==> src/rtl/commit_stage.sv <==
// In-order retirement at the ROB head: regfile write port, maptable clear,
// store commit handshake, mispredict flush and sticky halt/illegal stop.
module commit_stage #(
    parameter int XLEN  = 32,
    parameter int TAG_W = 4,
    parameter int CNT_W = 64
) (
    input  logic             clock,
    input  logic             reset,
    input  logic             head_valid,
    input  logic             head_ready,
    input  logic [TAG_W-1:0] head_tag,
    input  logic [4:0]       head_dest_reg_idx,
    input  logic [XLEN-1:0]  head_value,
    input  logic             head_wr_mem,
    input  logic [2:0]       head_mem_size,
    input  logic [XLEN-1:0]  head_addr,
    input  logic [XLEN-1:0]  head_store_value,
    input  logic             head_mispredict,
    input  logic [XLEN-1:0]  head_target_pc,
    input  logic             head_halt,
    input  logic             head_illegal,
    input  logic             mem_st_ack,
    output logic             rob_retire,
    output logic             map_clear_en,
    output logic [4:0]       map_clear_idx,
    output logic [TAG_W-1:0] map_clear_tag,
    output logic             wb_reg_wr_en_out,
    output logic [4:0]       wb_reg_wr_idx_out,
    output logic [XLEN-1:0]  wb_reg_wr_data_out,
    output logic             mem_st_req,
    output logic [XLEN-1:0]  mem_st_addr,
    output logic [XLEN-1:0]  mem_st_data,
    output logic [2:0]       mem_st_size,
    output logic             flush_out,
    output logic [XLEN-1:0]  flush_pc,
    output logic             halted,
    output logic             illegal_out,
    output logic [CNT_W-1:0] retired_count
);

    localparam logic [1:0] S_RUN     = 2'd0;
    localparam logic [1:0] S_ST_WAIT = 2'd1;
    localparam logic [1:0] S_FLUSH   = 2'd2;
    localparam logic [1:0] S_HALTED  = 2'd3;

    logic [1:0] state;
    logic       ret;
    logic       is_stop;
    logic       has_dest;

    assign ret      = head_valid & head_ready & (state == S_RUN);
    assign is_stop  = head_illegal | head_halt;
    assign has_dest = |head_dest_reg_idx;

    // Stops outrank stores, stores outrank mispredicts; a store pops only on ack.
    always_comb begin
        rob_retire    = 1'b0;
        map_clear_en  = 1'b0;
        map_clear_idx = '0;
        map_clear_tag = '0;
        if (ret && is_stop) begin
            rob_retire = 1'b1;
        end else if (ret && !head_wr_mem) begin
            rob_retire = 1'b1;
            if (has_dest) begin
                map_clear_en  = 1'b1;
                map_clear_idx = head_dest_reg_idx;
                map_clear_tag = head_tag;
            end
        end else if (state == S_ST_WAIT && mem_st_ack) begin
            rob_retire = 1'b1;
        end
    end

    always_ff @(posedge clock) begin
        if (reset) begin
            state              <= S_RUN;
            wb_reg_wr_en_out   <= 1'b0;
            wb_reg_wr_idx_out  <= '0;
            wb_reg_wr_data_out <= '0;
            mem_st_req         <= 1'b0;
            mem_st_addr        <= '0;
            mem_st_data        <= '0;
            mem_st_size        <= '0;
            flush_out          <= 1'b0;
            flush_pc           <= '0;
            halted             <= 1'b0;
            illegal_out        <= 1'b0;
            retired_count      <= '0;
        end else begin
            wb_reg_wr_en_out <= 1'b0;
            flush_out        <= 1'b0;
            if (rob_retire) begin
                retired_count <= retired_count + CNT_W'(1);
            end
            case (state)
                S_RUN: begin
                    if (ret) begin
                        if (is_stop) begin
                            halted      <= 1'b1;
                            illegal_out <= head_illegal;
                            state       <= S_HALTED;
                        end else if (head_wr_mem) begin
                            mem_st_req  <= 1'b1;
                            mem_st_addr <= head_addr;
                            mem_st_data <= head_store_value;
                            mem_st_size <= head_mem_size;
                            state       <= S_ST_WAIT;
                        end else begin
                            wb_reg_wr_en_out   <= has_dest;
                            wb_reg_wr_idx_out  <= head_dest_reg_idx;
                            wb_reg_wr_data_out <= head_value;
                            if (head_mispredict) begin
                                flush_out <= 1'b1;
                                flush_pc  <= head_target_pc;
                                state     <= S_FLUSH;
                            end
                        end
                    end
                end
                S_ST_WAIT: begin
                    if (mem_st_ack) begin
                        mem_st_req <= 1'b0;
                        state      <= S_RUN;
                    end
                end
                S_FLUSH:  state <= S_RUN;
                default:  state <= S_HALTED;
            endcase
        end
    end

endmodule

==> config.mk <==
export PLATFORM = asap7
export DESIGN_NAME = commit_stage
export DESIGN_NICKNAME = d
export VERILOG_FILES = /design/src/rtl/commit_stage.sv
export SDC_FILE = /design/constraint.sdc
export NUM_CORES = 1
export LEC_CHECK = 0
export BUFFER_PORTS_ARGS = -buffer_cell BUFx2_ASAP7_75t_R
export CAP_MARGIN = 20
export CELL_PAD_IN_SITES_DETAIL_PLACEMENT = 1
export CELL_PAD_IN_SITES_GLOBAL_PLACEMENT = 1
export CORE_MARGIN = 1.2
export CORE_UTILIZATION = 36
export CORNER = WC
export CTS_CLUSTER_DIAMETER = 5
export DETAILED_ROUTE_END_ITERATION = 12
export PLACE_DENSITY = 0.77
export SLEW_MARGIN = 20
export SYNTH_ARGS = -nofsm -noshare
export SYNTH_HDL_FRONTEND = slang
export SYNTH_SLANG_ARGS = --single-unit
==> constraint.sdc <==
# times in ps, capacitances in fF
create_clock -name clock -period 520 [get_ports clock]
set_input_delay 26 -clock clock [delete_from_list [all_inputs] [get_ports clock]]
set_output_delay 26 -clock clock [all_outputs]
set_load 0.5 [all_outputs]
==> asap7_excerpts/config.mk <==
# From asap7/config.mk (excerpt)
# The design's config.mk overrides what is set with ?=.
export DONT_USE_CELLS          = *x1p*_ASAP7* *xp*_ASAP7*
export DONT_USE_CELLS          += SDF* ICG*
export PLACE_DENSITY ?= 0.60
export MIN_ROUTING_LAYER       ?= M2
export MIN_CLK_ROUTING_LAYER   ?= M4
export MAX_ROUTING_LAYER       ?= M7
==> asap7_excerpts/tech.lef <==
# From asap7/lef/asap7_tech_1x_201209.lef (excerpt)
LAYER M1
  TYPE ROUTING ;
  DIRECTION VERTICAL ;
  PITCH 0.036 ;
  WIDTH 0.018 ;
END M1
LAYER M2
  TYPE ROUTING ;
  DIRECTION HORIZONTAL ;
  WIDTH 0.018 ;
  PITCH 0.045 0.036 ;
END M2
LAYER M3
  TYPE ROUTING ;
  DIRECTION VERTICAL ;
  PITCH 0.036 ;
  WIDTH 0.018 ;
END M3
LAYER M4
  TYPE ROUTING ;
  DIRECTION HORIZONTAL ;
  PITCH 0.048 ;
  WIDTH 0.024 ;
END M4
LAYER M5
  TYPE ROUTING ;
  DIRECTION VERTICAL ;
  PITCH 0.048 ;
  WIDTH 0.024 ;
END M5
LAYER M6
  TYPE ROUTING ;
  DIRECTION HORIZONTAL ;
  PITCH 0.064 ;
  WIDTH 0.032 ;
END M6
LAYER M7
  TYPE ROUTING ;
  DIRECTION VERTICAL ;
  PITCH 0.064 ;
  WIDTH 0.032 ;
  TYPE ROUTING ;
  DIRECTION VERTICAL ;
END M7
# From asap7/lef/asap7sc7p5t_28_R_1x_220121a.lef (excerpt)
SITE asap7sc7p5t
  CLASS CORE ;
  SIZE 0.054 BY 0.270 ;
END asap7sc7p5t
==> asap7_excerpts/setRC.tcl <==
# From asap7/setRC.tcl (excerpt)
# Resistance in kohm and capacitance in fF, per um of wire. Final timing uses extracted values instead.
set_layer_rc -layer M2 -resistance 4.62311E-02 -capacitance 1.84542E-01
set_layer_rc -layer M3 -resistance 3.63251E-02 -capacitance 1.53955E-01
set_layer_rc -layer M4 -resistance 2.03083E-02 -capacitance 1.89434E-01
set_layer_rc -layer M5 -resistance 1.93005E-02 -capacitance 1.71593E-01
set_layer_rc -layer M6 -resistance 1.18619E-02 -capacitance 1.76146E-01
set_layer_rc -layer M7 -resistance 1.25311E-02 -capacitance 1.47030E-01
set_wire_rc -signal -resistance 3.23151E-02 -capacitance 1.73323E-01
set_wire_rc -clock -resistance 5.13971E-02 -capacitance 1.44549E-01
==> asap7_excerpts/cells.lib <==
/* Parts of the Liberty data used for synthesis and timing (excerpt, values as in the source). It
   holds, for a selection of cell families, the type with the most instances after synthesis (run
   1). It also covers part of the worst setup path after synthesis (run 1). Delay tables are given
   for some arcs of that path, cut to the rows and columns near its slews and loads. Where several
   tables fit an arc's edges, the slowest sets its delay; tables that set no delay on this path are
   left out. All files have the units and conditions of the first. Everything else is left out. */
/* asap7/lib/NLDM/asap7sc7p5t_AO_RVT_SS_nldm_211120.lib.gz */
library (asap7sc7p5t_AO_RVT_SS_nldm_211120) {
  delay_model : table_lookup;
  capacitive_load_unit (1,ff);
  leakage_power_unit : "1pW";
  time_unit : "1ps";
  voltage_unit : "1V";
  nom_temperature : 100;
  nom_voltage : 0.63;
  operating_conditions (PVT_0P63V_100C) {
    process : 1;
    temperature : 100;
    voltage : 0.63;
  }
  lu_table_template (delay_template_7x7_x1) {
    variable_1 : input_net_transition;
    variable_2 : total_output_net_capacitance;
  }
  cell (AO21x1_ASAP7_75t_R) {
    area : 0.08748;
    pin (Y) {
      direction : output;
      function : "(A1 * A2) + (B)";
      timing () {
        related_pin : "B";
        timing_sense : positive_unate;
        timing_type : combinational;
        when : "(!A1 * A2)";
        cell_fall (delay_template_7x7_x1) {
          index_1 ("10, 20, 40");
          index_2 ("1.44, 2.88, 5.76");
          values ( \
            "37.1781, 45.1118, 59.6041", \
            "39.5338, 47.4676, 61.9615", \
            "44.2429, 52.202, 66.7101" \
          );
        }
      }
    }
    pin (A1) {
      direction : input;
      capacitance : 0.514506;
    }
    pin (A2) {
      direction : input;
      capacitance : 0.528252;
    }
    pin (B) {
      direction : input;
      capacitance : 0.529141;
    }
  }
}
/* asap7/lib/NLDM/asap7sc7p5t_INVBUF_RVT_SS_nldm_220122.lib.gz */
library (asap7sc7p5t_INVBUF_RVT_SS_nldm_211120) {
  lu_table_template (delay_template_7x7_x1) {
    variable_1 : input_net_transition;
    variable_2 : total_output_net_capacitance;
  }
  cell (BUFx2_ASAP7_75t_R) {
    area : 0.0729;
    leakage_power () {
      value : 1885.9;
    }
    pin (Y) {
      direction : output;
      function : "A";
    }
    pin (A) {
      direction : input;
      capacitance : 0.5065;
    }
  }
  cell (BUFx3_ASAP7_75t_R) {
    area : 0.08748;
    pin (Y) {
      direction : output;
      function : "A";
      timing () {
        related_pin : "A";
        timing_sense : positive_unate;
        timing_type : combinational;
        cell_fall (delay_template_7x7_x1) {
          index_1 ("20, 40, 80");
          index_2 ("2.88, 5.76, 11.52");
          values ( \
            "33.4763, 39.1304, 49.1311", \
            "40.4033, 46.0787, 56.0753", \
            "51.3206, 57.2445, 67.4644" \
          );
        }
      }
    }
    pin (A) {
      direction : input;
      capacitance : 0.587707;
    }
  }
  cell (INVx1_ASAP7_75t_R) {
    area : 0.04374;
    leakage_power () {
      value : 707.158;
    }
    pin (Y) {
      direction : output;
      function : "!A";
    }
    pin (A) {
      direction : input;
      capacitance : 0.578766;
    }
  }
}
/* asap7/lib/NLDM/asap7sc7p5t_OA_RVT_SS_nldm_211120.lib.gz */
library (asap7sc7p5t_OA_RVT_SS_nldm_211120) {
  cell (OA211x2_ASAP7_75t_R) {
    area : 0.11664;
    leakage_power () {
      value : 2244.72;
    }
    pin (Y) {
      direction : output;
      function : "(A1 * B * C) + (A2 * B * C)";
    }
    pin (A1) {
      direction : input;
      capacitance : 0.452518;
    }
    pin (A2) {
      direction : input;
      capacitance : 0.481403;
    }
    pin (B) {
      direction : input;
      capacitance : 0.364942;
    }
    pin (C) {
      direction : input;
      capacitance : 0.375156;
    }
  }
}
/* asap7/lib/NLDM/asap7sc7p5t_SEQ_RVT_SS_nldm_220123.lib */
library (asap7sc7p5t_SEQ_RVT_SS_nldm_220123) {
  cell (DFFHQNx1_ASAP7_75t_R) {
    area : 0.2916;
    leakage_power () {
      value : 3148.24;
    }
    pin (QN) {
      direction : output;
      function : "IQN";
    }
    pin (CLK) {
      direction : input;
      capacitance : 0.446638;
    }
    pin (D) {
      direction : input;
      capacitance : 0.524726;
    }
    ff (IQN,IQNN) {
      clocked_on : "CLK";
      next_state : "!D";
    }
  }
}
/* asap7/lib/NLDM/asap7sc7p5t_SIMPLE_RVT_SS_nldm_211120.lib.gz */
library (asap7sc7p5t_SIMPLE_RVT_SS_nldm_211120) {
  lu_table_template (delay_template_7x7_x1) {
    variable_1 : input_net_transition;
    variable_2 : total_output_net_capacitance;
  }
  cell (AND2x2_ASAP7_75t_R) {
    area : 0.08748;
    pin (Y) {
      direction : output;
      function : "(A * B)";
      timing () {
        related_pin : "B";
        timing_sense : positive_unate;
        timing_type : combinational;
        cell_rise (delay_template_7x7_x1) {
          index_1 ("5, 10, 20, 40");
          index_2 ("1.44, 2.88");
          values ( \
            "27.9971, 33.6814", \
            "29.6422, 35.3243", \
            "32.8624, 38.5289", \
            "39.1545, 44.7979" \
          );
        }
      }
    }
    pin (A) {
      direction : input;
      capacitance : 0.447496;
    }
    pin (B) {
      direction : input;
      capacitance : 0.490388;
    }
  }
  cell (NAND2x1_ASAP7_75t_R) {
    area : 0.08748;
    leakage_power () {
      value : 1019.9;
    }
    pin (Y) {
      direction : output;
      function : "(!A) + (!B)";
    }
    pin (A) {
      direction : input;
      capacitance : 0.924899;
    }
    pin (B) {
      direction : input;
      capacitance : 0.924444;
    }
  }
  cell (XNOR2x2_ASAP7_75t_R) {
    area : 0.16038;
    pin (Y) {
      direction : output;
      function : "(A * B) + (!A * !B)";
      timing () {
        related_pin : "B";
        timing_sense : negative_unate;
        timing_type : combinational;
        when : "!A";
        cell_rise (delay_template_7x7_x1) {
          index_1 ("20, 40");
          index_2 ("1.44, 2.88");
          values ( \
            "46.7809, 52.0103", \
            "52.4053, 57.6436" \
          );
        }
      }
    }
    pin (A) {
      direction : input;
      capacitance : 0.902191;
    }
    pin (B) {
      direction : input;
      capacitance : 0.858791;
    }
  }
}
# [The excerpt's cells in the synthesized netlist (run 1)]
[synth_cells_by_type] lib_cell="INVx1" count=212 total_area_um2=9.273
[synth_cells_by_type] lib_cell="DFFHQNx1" count=207 total_area_um2=60.361
[synth_cells_by_type] lib_cell="BUFx2" count=199 total_area_um2=14.507
[synth_cells_by_type] lib_cell="OA211x2" count=133 total_area_um2=15.513
[synth_cells_by_type] lib_cell="NAND2x1" count=103 total_area_um2=9.010
[synth_cells_by_type] lib_cell="AND2x2" count=55 total_area_um2=4.811
[synth_cells_by_type] lib_cell="AO21x1" count=42 total_area_um2=3.674
[synth_cells_by_type] lib_cell="XNOR2x2" count=37 total_area_um2=5.934
[synth_cells_by_type] lib_cell="BUFx3" count=4 total_area_um2=0.350
[synth_cells_by_type] lib_cell="types not in the excerpt (15)" count=224 total_area_um2=22.978
[synth_cells_by_type] lib_cell="all cells" count=1216 total_area_um2=146.412

# [Slew, load and delay along the worst setup path after synthesis (run 1)]
# OpenSTA, ideal clock, no wires.
[synth_path_start] path_kind="register to register" launch_clk_at_ps=0.0
[synth_arcs] lib_cell="DFFHQNx1" arc="CLK -> QN" edges="rise -> fall" input_slew_ps=0.0 load_fF=2.81 cell_delay_ps=87.9 out_arrival_ps=87.9
[synth_arcs] lib_cell="OR4x1" arc="B -> Y" edges="fall -> fall" input_slew_ps=54.3 load_fF=3.75 cell_delay_ps=84.6 out_arrival_ps=172.5
[synth_arcs] lib_cell="OR5x1" arc="D -> Y" edges="fall -> fall" input_slew_ps=52.7 load_fF=0.53 cell_delay_ps=75.8 out_arrival_ps=248.3
[synth_arcs] lib_cell="AO21x1" arc="B -> Y" edges="fall -> fall" input_slew_ps=24.3 load_fF=3.81 cell_delay_ps=53.1 out_arrival_ps=301.4
[synth_arcs] lib_cell="BUFx3" arc="A -> Y" edges="fall -> fall" input_slew_ps=45.3 load_fF=6.46 cell_delay_ps=48.8 out_arrival_ps=350.2
[synth_arcs] lib_cell="OR4x1" arc="B -> Y" edges="fall -> fall" input_slew_ps=29.2 load_fF=0.77 cell_delay_ps=58.6 out_arrival_ps=408.8
[synth_arcs] lib_cell="XNOR2x2" arc="B -> Y" edges="fall -> rise" input_slew_ps=23.0 load_fF=0.49 cell_delay_ps=44.2 out_arrival_ps=452.9
[synth_arcs] lib_cell="AND2x2" arc="B -> Y" edges="rise -> rise" input_slew_ps=13.5 load_fF=0.52 cell_delay_ps=27.2 out_arrival_ps=480.1
[synth_capture] arrival_time_ps=480.1 t_required_ps=491.9 slack_ps=11.8

==> results.json, run 1 <==
{
  "ant_nets": 0,
  "clk_latency_ps": 144,
  "post-route-period-util": 0.9745,
  "clock.fmax_ghz": 1.973,
  "yosysTopAreaCell": "DFFHQNx1",
  "track_usage": 0.1189,
  "vias_per_cell": 6.699,
  "drc": 0,
  "vias": 14340,
  "clk_pin_slew_worst_paths_ps": 23,
  "worstHoldStart": "head_value[16]",
  "dp_hpwl_mm": 3.216,
  "core_area_um2": 401.4,
  "synth-seq-cells": 207,
  "ys_warn_count": 1,
  "totalWireLength_mm": 5.690,
  "grt_max_degree": 49,
  "r2r_end": "retired_count[58]$_SDFFE_PP0P_",
  "antenna_cells": 0,
  "finClkSkew_ps": 10.90,
  "holdWs_ps": 9.658,
  "vdd_drop_max_mv": 2.046,
  "start_util": 0.3648,
  "cts_tree": "built",
  "setup_viol": 0,
  "drv_slew": 0,
  "fin_util": 0.5383,
  "syn-mean-instance-area_um2": 0.1204,
  "synth.most_common_cell": "INVx1",
  "die_y_um": 22.57,
  "netlist_top_cells_count": "INVx1, DFFHQNx1, BUFx2",
  "clkSinkCount": 207,
  "p_per_area_mw_per_mm2": 4732,
  "period_needed_ps": 506.7,
  "rrSetupSlack_ps": 13,
  "endpoint_kind": "register",
  "drt-pass1-iter-count": 4,
  "cts-buffers-inserted": 38,
  "timing.rr.start": "retired_count[39]$_SDFFE_PP0P_",
  "cp.required_ps": 659,
  "cap_violations": 0,
  "wl_per_cell_um": 2.658,
  "ys.flop_type": "DFFHQNx1",
  "critPathKind": "register to register",
  "num_rows": 74,
  "rr_worst_depth": 6,
  "synth_cell_types": 24,
  "drive_gt1_frac": 0.6217,
  "finalNetCount": 2113,
  "h-tree-depth": 2,
  "syn-num-nets": 1365,
  "path_max_fanout": 6,
  "fin_cells": 2141,
  "cts_root_buf": "BUFx4",
  "critPathArrivalTime_ps": 646,
  "layout_setup_ws_ps": 13.26,
  "die_area_um2": 509.2,
  "fin_setup_tns_ps": 0,
  "p_leak_nw": 3355,
  "io_buffers": 364,
  "hold_viol": 0,
  "grt_overflow": 0,
  "synthTopCellsByArea": "DFFHQNx1, OA211x2, BUFx2",
  "cp-endpoint": "retired_count[58]$_SDFFE_PP0P_",
  "dieWidth_um": 22.57,
  "ios": 365,
  "grt_pass1_wl_mm": 7.647,
  "gp_congestion": 0.5552,
  "dp_cells": 1605,
  "synth-seq-area-share": 0.4123,
  "rsz0062_at_grt": "no",
  "regArea_um2": 60.36,
  "status": "finished, final reports clean",
  "syn_to_final_growth_pct": 47.57,
  "maxSlewHeadroom": 0.5778,
  "cp-start-kind": "register",
  "max-clock-path-buffers": 3,
  "startpoint": "retired_count[39]$_SDFFE_PP0P_",
  "place_ws_ps": 14.07,
  "synthCells": 1216,
  "synth.cell_area_um2": 146.4,
  "nFillCells": 3051,
  "synthArstFlopShare": 0,
  "grt_pass1_vias": 13350,
  "synth.top_cell.area_share": 0.4123,
  "hp-class": "primary input to register",
  "multi_input_area_um2": 61.86,
  "drt_iter0_drc": 287,
  "tightest_slew_ps": 135.1
}
[cells in the final DEF, fill, tap and decap left out, drive strengths merged]
cell	count
CKINVDC	2
AND3	23
NAND3	1
XNOR2	38
BUF	973
AND2	55
AND4	1
OAI21	17
OR4	50
OR3	51
OA21	15
NOR2	7
INV	218
DFFHQN	207
OA211	133
NAND2	103
AO21	42
NOR3	7
AOI21	6
OR2	13
AOI211	2
OR5	29
[layer usage]
metal	routed length, um	global-route usage	part of all wire	vias to the layer above
M2	1942	0.2457	0.34	7647
M1	-	-	-	5374
M6	1	0	0.00018	6
M7	9	0	0.0016	-
M3	2846	0.2462	0.50	1038
M4	558	0.03799	0.098	269
M5	332	0.04954	0.058	8
[worst max-delay path, cell delays in order, from the launching register on]
cell and delay, ps:
DFFHQNx1 89, OR4x1 86, OR3x1 57, OR5x1 100, OR5x1 90, OA21x2 44
OA21x2 36
[state kept, by name, indices dropped and copies added, names as in the netlist]
name and flops:
halted 1, state 2, mem_st_req 1, flush_out 1, flush_pc 32, mem_st_data 32
wb_reg_wr_data_out 32, mem_st_size 3, mem_st_addr 32, wb_reg_wr_en_out 1, retired_count 64, illegal_out 1
wb_reg_wr_idx_out 5
[worst min-delay path by stage]
stage	endpoint	slack, ps	cells after the start
2_1_floorplan	illegal_out$_SDFFE_PP0P_	40	2
4_1_cts	flush_pc[14]$_SDFFE_PP0P_	-73	2
6_report	wb_reg_wr_data_out[16]$_SDFFE_PP0P_	10	5
5_1_grt	mem_st_addr[24]$_SDFFE_PP0P_	-0.2	5
3_3_place_gp	illegal_out$_SDFFE_PP0P_	72	3
3_5_place_dp	illegal_out$_SDFFE_PP0P_	74	3
[power breakdown]
group | switching (mW) | internal [mW] | leakage, nW | total [mW]
registers | 0.00440 | 0.383 | 523 | 0.388
logic | 0.0415 | 0.0616 | 2590 | 0.106
clock network | 0.174 | 0.355 | 242 | 0.529
[logic make-up (layout without fill, tap and decap cells)]
family	Yosys count	after routing	synth area share
buf+inv	416	1193	0.1658
simple gates	340	340	0.2180
compound gates	215	215	0.1622
flops	207	207	0.4123
xor+xnor	38	38	0.04172
[per-stage QoR]
stage	instance area, um^2	power (mW)
finish	216.1	1.022
floorplan	146.4	0.4367
CTS	206.8	1.006
detailed placement	169.0	0.4606
global route	216.1	1.046
global placement	169.0	0.4598
[final cells by class]
type,count,share of cell area
clock buffers,61,0.05371
clock inverters,8,0.005601
inverters,212,0.04319
multi-input cells,593,0.2863
flip-flops and latches,207,0.2794
well taps,148,0.01997
repair buffers,912,0.3118
[repair_timing]
action | 4_1_cts | 5_1_grt
pin swaps | 1 | 2
hold endpoints to repair | 150 | 68
gates resized for setup | 4 | 2
hold buffers | 337 | 126
endpoints found under the setup margin | 10 | 16
setup buffers | 4 | 1
Note: power is estimated with default switching activity, not from simulation.
==> run 2, diff against run 1 <==
--- a/config.mk
+++ b/config.mk
@@ -9,6 +9,7 @@
 export CAP_MARGIN = 20
 export CELL_PAD_IN_SITES_DETAIL_PLACEMENT = 1
 export CELL_PAD_IN_SITES_GLOBAL_PLACEMENT = 1
+export CORE_ASPECT_RATIO = 0.5
 export CORE_MARGIN = 1.2
 export CORE_UTILIZATION = 36
 export CORNER = WC
==> run 2 against run 1 <==
Compared with the run above: global-route usage is 0.61 points lower; highest routed layer is now M5; core utilization shrank 0.88 points; final cell count fell by 4.6%.
==> results.json, run 2 (same netlist as run 1, synthesis figures left out) <==
{
  "cap_violations": 0,
  "rrSetupSlack_ps": 9,
  "place_area_um2": 167.4,
  "syn_to_final_growth_pct": 44.51,
  "grt_overflow": 0,
  "top_usage_layer": "M3",
  "critPathKind": "register to register",
  "path_max_fanout": 26,
  "maxSlewHeadroom": 0.3891,
  "track_usage": 0.1128,
  "cp-start-kind": "register",
  "grt_max_degree": 59,
  "ant_nets": 0,
  "gp_congestion": 0.5877,
  "cts_tree": "built",
  "io_buffers": 364,
  "drv_slew": 0,
  "endpoint_kind": "register",
  "setup_viol": 0,
  "wl_m3_mm": 2.913,
  "num_rows": 52,
  "clkSinkCount": 207,
  "clock.fmax_ghz": 1.957,
  "p_per_area_mw_per_mm2": 4887,
  "period_needed_ps": 511.0,
  "rsz0062_at_grt": "yes",
  "finClkSkew_ps": 14.04,
  "die_area_um2": 515.1,
  "ios": 365,
  "dp_cells": 1577,
  "fin_cells": 2042,
  "wl_per_cell_um": 2.565,
  "max-clock-path-buffers": 3,
  "holdWs_ps": 10.53,
  "tightest_slew_ps": 195.5,
  "vdd_drop_max_mv": 2.459,
  "cts_root_buf": "BUFx8",
  "hold_viol": 0,
  "fin_util": 0.5296,
  "dieWidth_um": 30.92,
  "regMostFlops": "retired_count",
  "wl_m2_mm": 1.589,
  "grtUsagem2": 0.1957,
  "p_leak_nw": 3285,
  "finalNetCount": 2041,
  "grt_pass1_wl_mm": 7.421,
  "clk_latency_ps": 133,
  "drc": 0,
  "fin_area_um2": 211.6,
  "fin_setup_tns_ps": 0,
  "cp.required_ps": 627,
  "totalWireLength_mm": 5.238,
  "antenna_cells": 0,
  "drt-pass1-iter-count": 4,
  "drt_iter0_drc": 257,
  "drive_gt1_frac": 0.6039,
  "grt_pass1_vias": 13590,
  "vias": 13850,
  "vias_per_cell": 6.782,
  "die_y_um": 16.66,
  "final_cell_mix": "BUFx2, INVx1, DFFHQNx1",
  "route.m4.wl_um": 337,
  "critPathArrivalTime_ps": 618,
  "m4_usage": 0.02855,
  "h-tree-depth": 1,
  "post-route-period-util": 0.9827,
  "final_common_cell": "BUFx2",
  "cts-buffers-inserted": 25,
  "dp_hpwl_mm": 3.285,
  "start_util": 0.3664,
  "hp-class": "primary input to register",
  "clk_pin_slew_worst_paths_ps": 18,
  "core_area_um2": 399.6,
  "grtUsagem3": 0.2645,
  "largest_reg_flops": 64,
  "status": "finished, final reports clean"
}
run 2: cell count changes in the layout (fill, tap and decap cells not counted), sizes merged:
cell and change:
BUF -85, CKINVDC +5, INV -2
run 2: power breakdown:
group	leakage, nW	internal (mW)	total (mW)	switching (mW)
combinational	2510	0.0576	0.0989	0.0388
clock	253	0.352	0.547	0.194
sequential	523	0.384	0.388	0.00418
total	3280	0.793	1.03	0.237
run 2: final cells by class:
cell class / count / area, um^2
multi-input combinational: 593 / 61.83
tap: 131 / 3.820
clock buffer: 35 / 10.48
fill: 2973 / 188.0
clock inverter: 11 / 2.858
sequential: 207 / 60.36
timing repair buffer: 853 / 62.91
inverter: 212 / 9.317
run 2: metrics by stage:
step                      setup slack [ps]  total power [mW]
after floorplan                      11.79            0.4367
after global placement               24.94            0.4583
final                                9.013             1.034
after global routing                -2.744             1.054
after CTS                            7.649             1.023
after detailed placement             17.73            0.4597
run 2: path summary, 6_finish.rpt:
path                                         startpoint                          end  cells past startpoint
worst min register to register  mem_st_req$_SDFFE_PP0P_      mem_st_req$_SDFFE_PP0P_                      2
worst max-delay path              state[1]$_SDFFE_PP0P_  mem_st_data[8]$_SDFFE_PP0P_                      9
worst min-delay path                        head_wr_mem        state[1]$_SDFFE_PP0P_                      5
worst max register to register    state[1]$_SDFFE_PP0P_  mem_st_data[8]$_SDFFE_PP0P_                      9
run 2: critical path, stage by stage, from the launching register on:
cell and delay, ps:
DFFHQNx1 81, AND4x1 53, BUFx2 40, INVx1 28, OR3x1 62, BUFx2 51, BUFx5 63, NAND2x1 29
OA211x2 43, BUFx2 27
run 2: routing by layer:
| metal | up-vias | share of wire |
|---|---|---|
| M6 | 0 | 0 |
| M4 | 403 | 0.064 |
| M7 | - | 0 |
| M5 | 0 | 0.076 |
| M1 | 5221 | - |
| M2 | 7391 | 0.30 |
| M3 | 834 | 0.56 |
run 2: what timing repair did:
item / CTS / global route
resized for setup: 1 / 5
setup buffers: 2 / 2
endpoints found under the setup margin: 10 / 54
endpoints found under the hold margin: 150 / 42
hold buffers: 328 / 87
pin swaps: 0 / 1
